$ cat config.mk
export PLATFORM = asap7
export DESIGN_NAME = xconv_sample_fifo
export DESIGN_NICKNAME = d
export VERILOG_FILES = /design/src/rtl/xconv_sample_fifo.sv
export SDC_FILE = /design/constraint.sdc
export NUM_CORES = 1
export LEC_CHECK = 0
export BUFFER_PORTS_ARGS = -buffer_cell BUFx2_ASAP7_75t_R
export CORE_MARGIN = 1
export CORE_UTILIZATION = 30
export CORNER = BC
export DETAILED_ROUTE_END_ITERATION = 10
export HOLD_SLACK_MARGIN = 2.0
export SLEW_MARGIN = 20
export SYNTH_ARGS = -nofsm -noshare
export SYNTH_HDL_FRONTEND = slang
export SYNTH_SLANG_ARGS = --single-unit
export TNS_END_PERCENT = 100
$ cat constraint.sdc
# times in ps, capacitances in fF
create_clock -name clk -period 360 [get_ports clk]
set_input_delay 72 -clock clk [delete_from_list [all_inputs] [get_ports clk]]
set_output_delay 72 -clock clk [all_outputs]
set_load 2 [all_outputs]
$ cat src/rtl/xconv_sample_fifo.sv
// Small valid/ready FIFO that folds a 4-state 16-bit stream into 2-state signed
// words, keeping a per-word X/Z mask and saturating accept/X statistics.
module xconv_sample_fifo #(
    parameter int DEPTH = 4,
    parameter int CNT_W = 16
) (
    input  logic                    clk,
    input  logic                    rst,
    input  logic                    in_valid,
    output logic                    in_ready,
    input  logic [15:0]             in_data,
    output logic                    out_valid,
    input  logic                    out_ready,
    output shortint                 out_data,
    output logic [15:0]             out_xmask,
    output logic                    out_had_x,
    input  logic                    clr_stats,
    output logic [CNT_W-1:0]        cnt_total,
    output logic [CNT_W-1:0]        cnt_x,
    output logic [$clog2(DEPTH):0]  level
);
    localparam int AW = $clog2(DEPTH);
    localparam logic [AW:0] FULL = (AW+1)'(DEPTH);
    localparam logic [CNT_W-1:0] CMAX = '1;

    logic [15:0]      mem_data_q [DEPTH];
    logic [15:0]      mem_xm_q   [DEPTH];
    logic [AW-1:0]    wr_ptr_q, wr_ptr_d, rd_ptr_q, rd_ptr_d;
    logic [AW:0]      level_q, level_d;
    logic [CNT_W-1:0] tot_q, tot_d, xc_q, xc_d;
    logic [15:0]      conv_data, conv_xm;
    logic             push, pop;

    // Only a definite 1 survives; 0, X and Z all collapse to 0, and X/Z are flagged.
    always_comb begin
        conv_data = '0;
        conv_xm   = '0;
        for (int i = 0; i < 16; i++) begin
            conv_data[i] = (in_data[i] === 1'b1);
            conv_xm[i]   = (in_data[i] !== 1'b0) && (in_data[i] !== 1'b1);
        end
    end

    assign in_ready  = !rst && (level_q != FULL);
    assign out_valid = (level_q != '0);
    assign push      = in_valid && in_ready;
    assign pop       = out_valid && out_ready;

    always_comb begin
        wr_ptr_d = wr_ptr_q;
        rd_ptr_d = rd_ptr_q;
        level_d  = level_q;
        tot_d    = clr_stats ? '0 : tot_q;
        xc_d     = clr_stats ? '0 : xc_q;
        if (push) wr_ptr_d = wr_ptr_q + 1'b1;
        if (pop)  rd_ptr_d = rd_ptr_q + 1'b1;
        case ({push, pop})
            2'b10:   level_d = level_q + 1'b1;
            2'b01:   level_d = level_q - 1'b1;
            default: level_d = level_q;
        endcase
        // Clear is applied first so a same-cycle push is still counted.
        if (push && tot_d != CMAX)               tot_d = tot_d + 1'b1;
        if (push && (|conv_xm) && xc_d != CMAX)  xc_d  = xc_d + 1'b1;
    end

    always_ff @(posedge clk) begin
        if (rst) begin
            wr_ptr_q <= '0;
            rd_ptr_q <= '0;
            level_q  <= '0;
            tot_q    <= '0;
            xc_q     <= '0;
        end else begin
            wr_ptr_q <= wr_ptr_d;
            rd_ptr_q <= rd_ptr_d;
            level_q  <= level_d;
            tot_q    <= tot_d;
            xc_q     <= xc_d;
        end
    end

    always_ff @(posedge clk) begin
        if (push) begin
            mem_data_q[wr_ptr_q] <= conv_data;
            mem_xm_q[wr_ptr_q]   <= conv_xm;
        end
    end

    assign out_data  = out_valid ? shortint'(mem_data_q[rd_ptr_q]) : shortint'(0);
    assign out_xmask = out_valid ? mem_xm_q[rd_ptr_q] : '0;
    assign out_had_x = |out_xmask;
    assign cnt_total = tot_q;
    assign cnt_x     = xc_q;
    assign level     = level_q;
endmodule

==> flow_metrics.tcl <==
set metrics [dict create \
    status "finished clean" \
    clkPwrFrac 0.217 \
    die_y_um 16.7 \
    power_uw 1130 \
    critical_path_required_ps 288 \
    synth_area_leaders "DFFHQNx1, NOR2x1, AO21x1, OA211x2, BUFx2" \
    synth_top_area_cell "DFFHQNx1" \
    synth_cells 529 \
    synth.top_cell.area_share 0.402 \
    postCtsHoldBufs 0 \
    clock.fmax_ghz 3.03 \
    cts_root_buffer "BUFx4" \
    cts_tree "done" \
    drive_gt1_frac 0.280 \
    regToRegSetupSlack_ps 129 \
    min_from "in_data[13]" \
    firstDrtPassIters 3 \
    hold_viol_final 0 \
    m2Wirelength_um 492 \
    m4RoutedLength_um 97 \
    postCtsSetupRepairBufs 0 \
    rr_startpoint "level[1]" \
    hold_ws_ps 38.6 \
    grt_max_degree 65 \
    overflow 0 \
    grt_pass1_wl_um 1910 \
    switchingPower_uw 328 \
    drtIter0Drc 92 \
    crit_slowest_cell "DFFHQNx1" \
    vias_per_cell 6.17 \
    leakage_uw 0.0407 \
    post-route-min-period_ps 330 \
    wl_m3_um 539 \
    timing.setup.tns_ps 0 \
    area_growth_pct 9.68 \
    design.core.area_sq_um 213 \
    path_max_fanout 17 \
    ios 91 \
    path_clk_slew_ps 20 \
    insertedDiodeCount 0 \
    post-route-drc-count 0 \
    clock_latency_ps 50 \
    fin_nets 593 \
    reg2reg_depth 6 \
    p_int_uw 799 \
    avgSynthCellArea_sq_um 0.122 \
    ant_nets 0 \
    detail_route.wirelength_um 1170 \
    cts.repair.resized 0 \
    grt_use_total 0.0519 \
    die_area_sq_um 278 \
    fin_crit_sh 0.916 \
    criticalPathCategory "reg2out" \
    start_util 0.303 \
    clockBufferDepth 2 \
    synth_cell_type_count 31 \
    cts_inserted_buffers 9 \
    first_global_vias 4109 \
    dieWidth_um 16.7 \
    syn-cell-area_sq_um 64.6 \
    vias 4223 \
    io_buffers 57 \
    worstMarginPinSlew_ps 171 \
    gp_congestion 0.516 \
    crit_chain "INVx1 > OA211x2 > OA21x2 > BUFx2" \
    setup_violations 0 \
    ys_ff_latch 89 \
    slew_headroom 0.466 \
    p_per_area_nw_per_um2 15900 \
    clock-sinks 89 \
    dp_hpwl_um 820 \
    drv_slew 0 \
    crit_path_end "out_data[12]" \
    reg2reg_to "mem_data_q[1][12]" \
    htreeDepth 3 \
    power.share.switching 0.291 \
    slowest_delay_ps 72 \
    comb_power_share 0.270 \
    routedWlPerCell_um 1.71 \
    worst_setup_path_end_kind "output pin" \
    num_rows 54 \
    crit_arrival_ps 258 \
    ys_seq_area_frac 0.402 \
    skew_ps 4.58 \
    ys_warn_count 1 \
    drv_cap 0 \
    ir_drop_v 0.00374 \
    grt_setup_unrepaired "false" \
    hold_path.class "in2reg" \
    cp-start-kind "flop" \
    power_frac_seq 0.513 \
]
-- worst max-delay path: cells and delay by family (launching register included) --
kind | cells | cell delay, ps
compound gates | 2 | 65
buf+inv | 2 | 65
flops | 1 | 72
-- synth_stat cells, drive strengths merged --
library cell,number
BUF,62
OA31,1
AND4,3
NOR2,72
AND2,7
NAND3,2
OR4,6
TIELO,1
AO21,71
AO211,1
OR3,13
AOI211,5
OAI21,6
INV,61
AND3,11
XNOR2,4
OR5,2
OA211,38
AOI221,1
NOR3,3
DFFHQN,89
AO32,1
OA21,25
OR2,3
NAND2,34
AOI21,7
-- flip-flops by register name, indices dropped and copies added, names as in the netlist, named ones only --
name / cells
rd_ptr_q: 2
level: 3
cnt_total: 16
wr_ptr_q: 2
mem_data_q: 64
-- cells in the final DEF (no fill, tap or decap), types with 6 or more instances in the layout --
cell type	count
AO21x1	71
INVx1	60
AND3x1	11
BUFx2	58
BUFx4	9
OR3x1	11
DFFHQNx1	88
AND2x2	7
TIELOx1	33
NOR2x1	72
NAND2x1	34
OAI21x1	6
AOI21x1	7
OA211x2	38
OA21x2	25
-- worst min path at each step --
stage                     depth (start not counted)  slack, ps                end
after floorplan                                   1         41       cnt_total[2]
after global placement                            1         43       cnt_total[2]
after detailed placement                          1         44       cnt_total[2]
after CTS                                         2         37  mem_data_q[2][13]
after global routing                              2         36   mem_data_q[0][6]
final                                             2         39  mem_data_q[2][13]
-- stage by stage --
| stage | cell area, sq um | setup WS (ps) | utilization | std cells |
|---|---|---|---|---|
| final | 70.9 | 30.3 | 0.332 | 684 |
| after global routing | 70.9 | 12.5 | 0.332 | 684 |
| after CTS | 70.9 | 25.8 | 0.332 | 684 |
| after detailed placement | 69.1 | 81.2 | 0.324 | 669 |
| after global placement | 69.1 | 85.0 | 0.324 | 669 |
| after floorplan | 66.0 | 114 | - | 561 |
-- per-layer routing --
metal,up-vias,track usage,part of all wire
M3,185,0.0997,0.46
M2,2207,0.115,0.42
M4,55,0.0259,0.083
M6,0,0,0
M5,0,0.0138,0.034
M7,-,0,0
M1,1776,-,-
-- power by group through the flow --
| stage | Combinational (uW) | Clock [uW] | Sequential, uW |
|---|---|---|---|
| CTS | 306 | 250 | 580 |
| detailed placement | 305 | 0 | 594 |
| finish | 304 | 244 | 579 |
| floorplan | 273 | 0 | 586 |
| global placement | 303 | 0 | 594 |
| global route | 322 | 259 | 584 |
-- cell type report --
cell class                      count  area, sq um
Tap cell                          108         3.15
Multi-Input combinational cell    316         31.2
Tie cell                           33         1.44
Fill cell                         990          142
Timing Repair Buffer               62         4.59
Sequential cell                    89         26.0
Clock buffer                       12         1.55
Inverter                           61         2.68
Clock inverter                      3        0.262
-- logic make-up (layout without fill, tap and decap cells) --
| group | after synthesis | count (layout) | synth area share |
|---|---|---|---|
| AOI/OAI and AO/OA | 156 | 156 | 0.253 |
| and+or+nand+nor | 156 | 156 | 0.220 |
| buffers and inverters | 123 | 138 | 0.114 |
| DFF | 89 | 89 | 0.402 |
| xor gates and xnor gates | 4 | 4 | 0.00993 |
| other | 1 | 33 | 0.000677 |
Power figures use the tool's default switching activity.
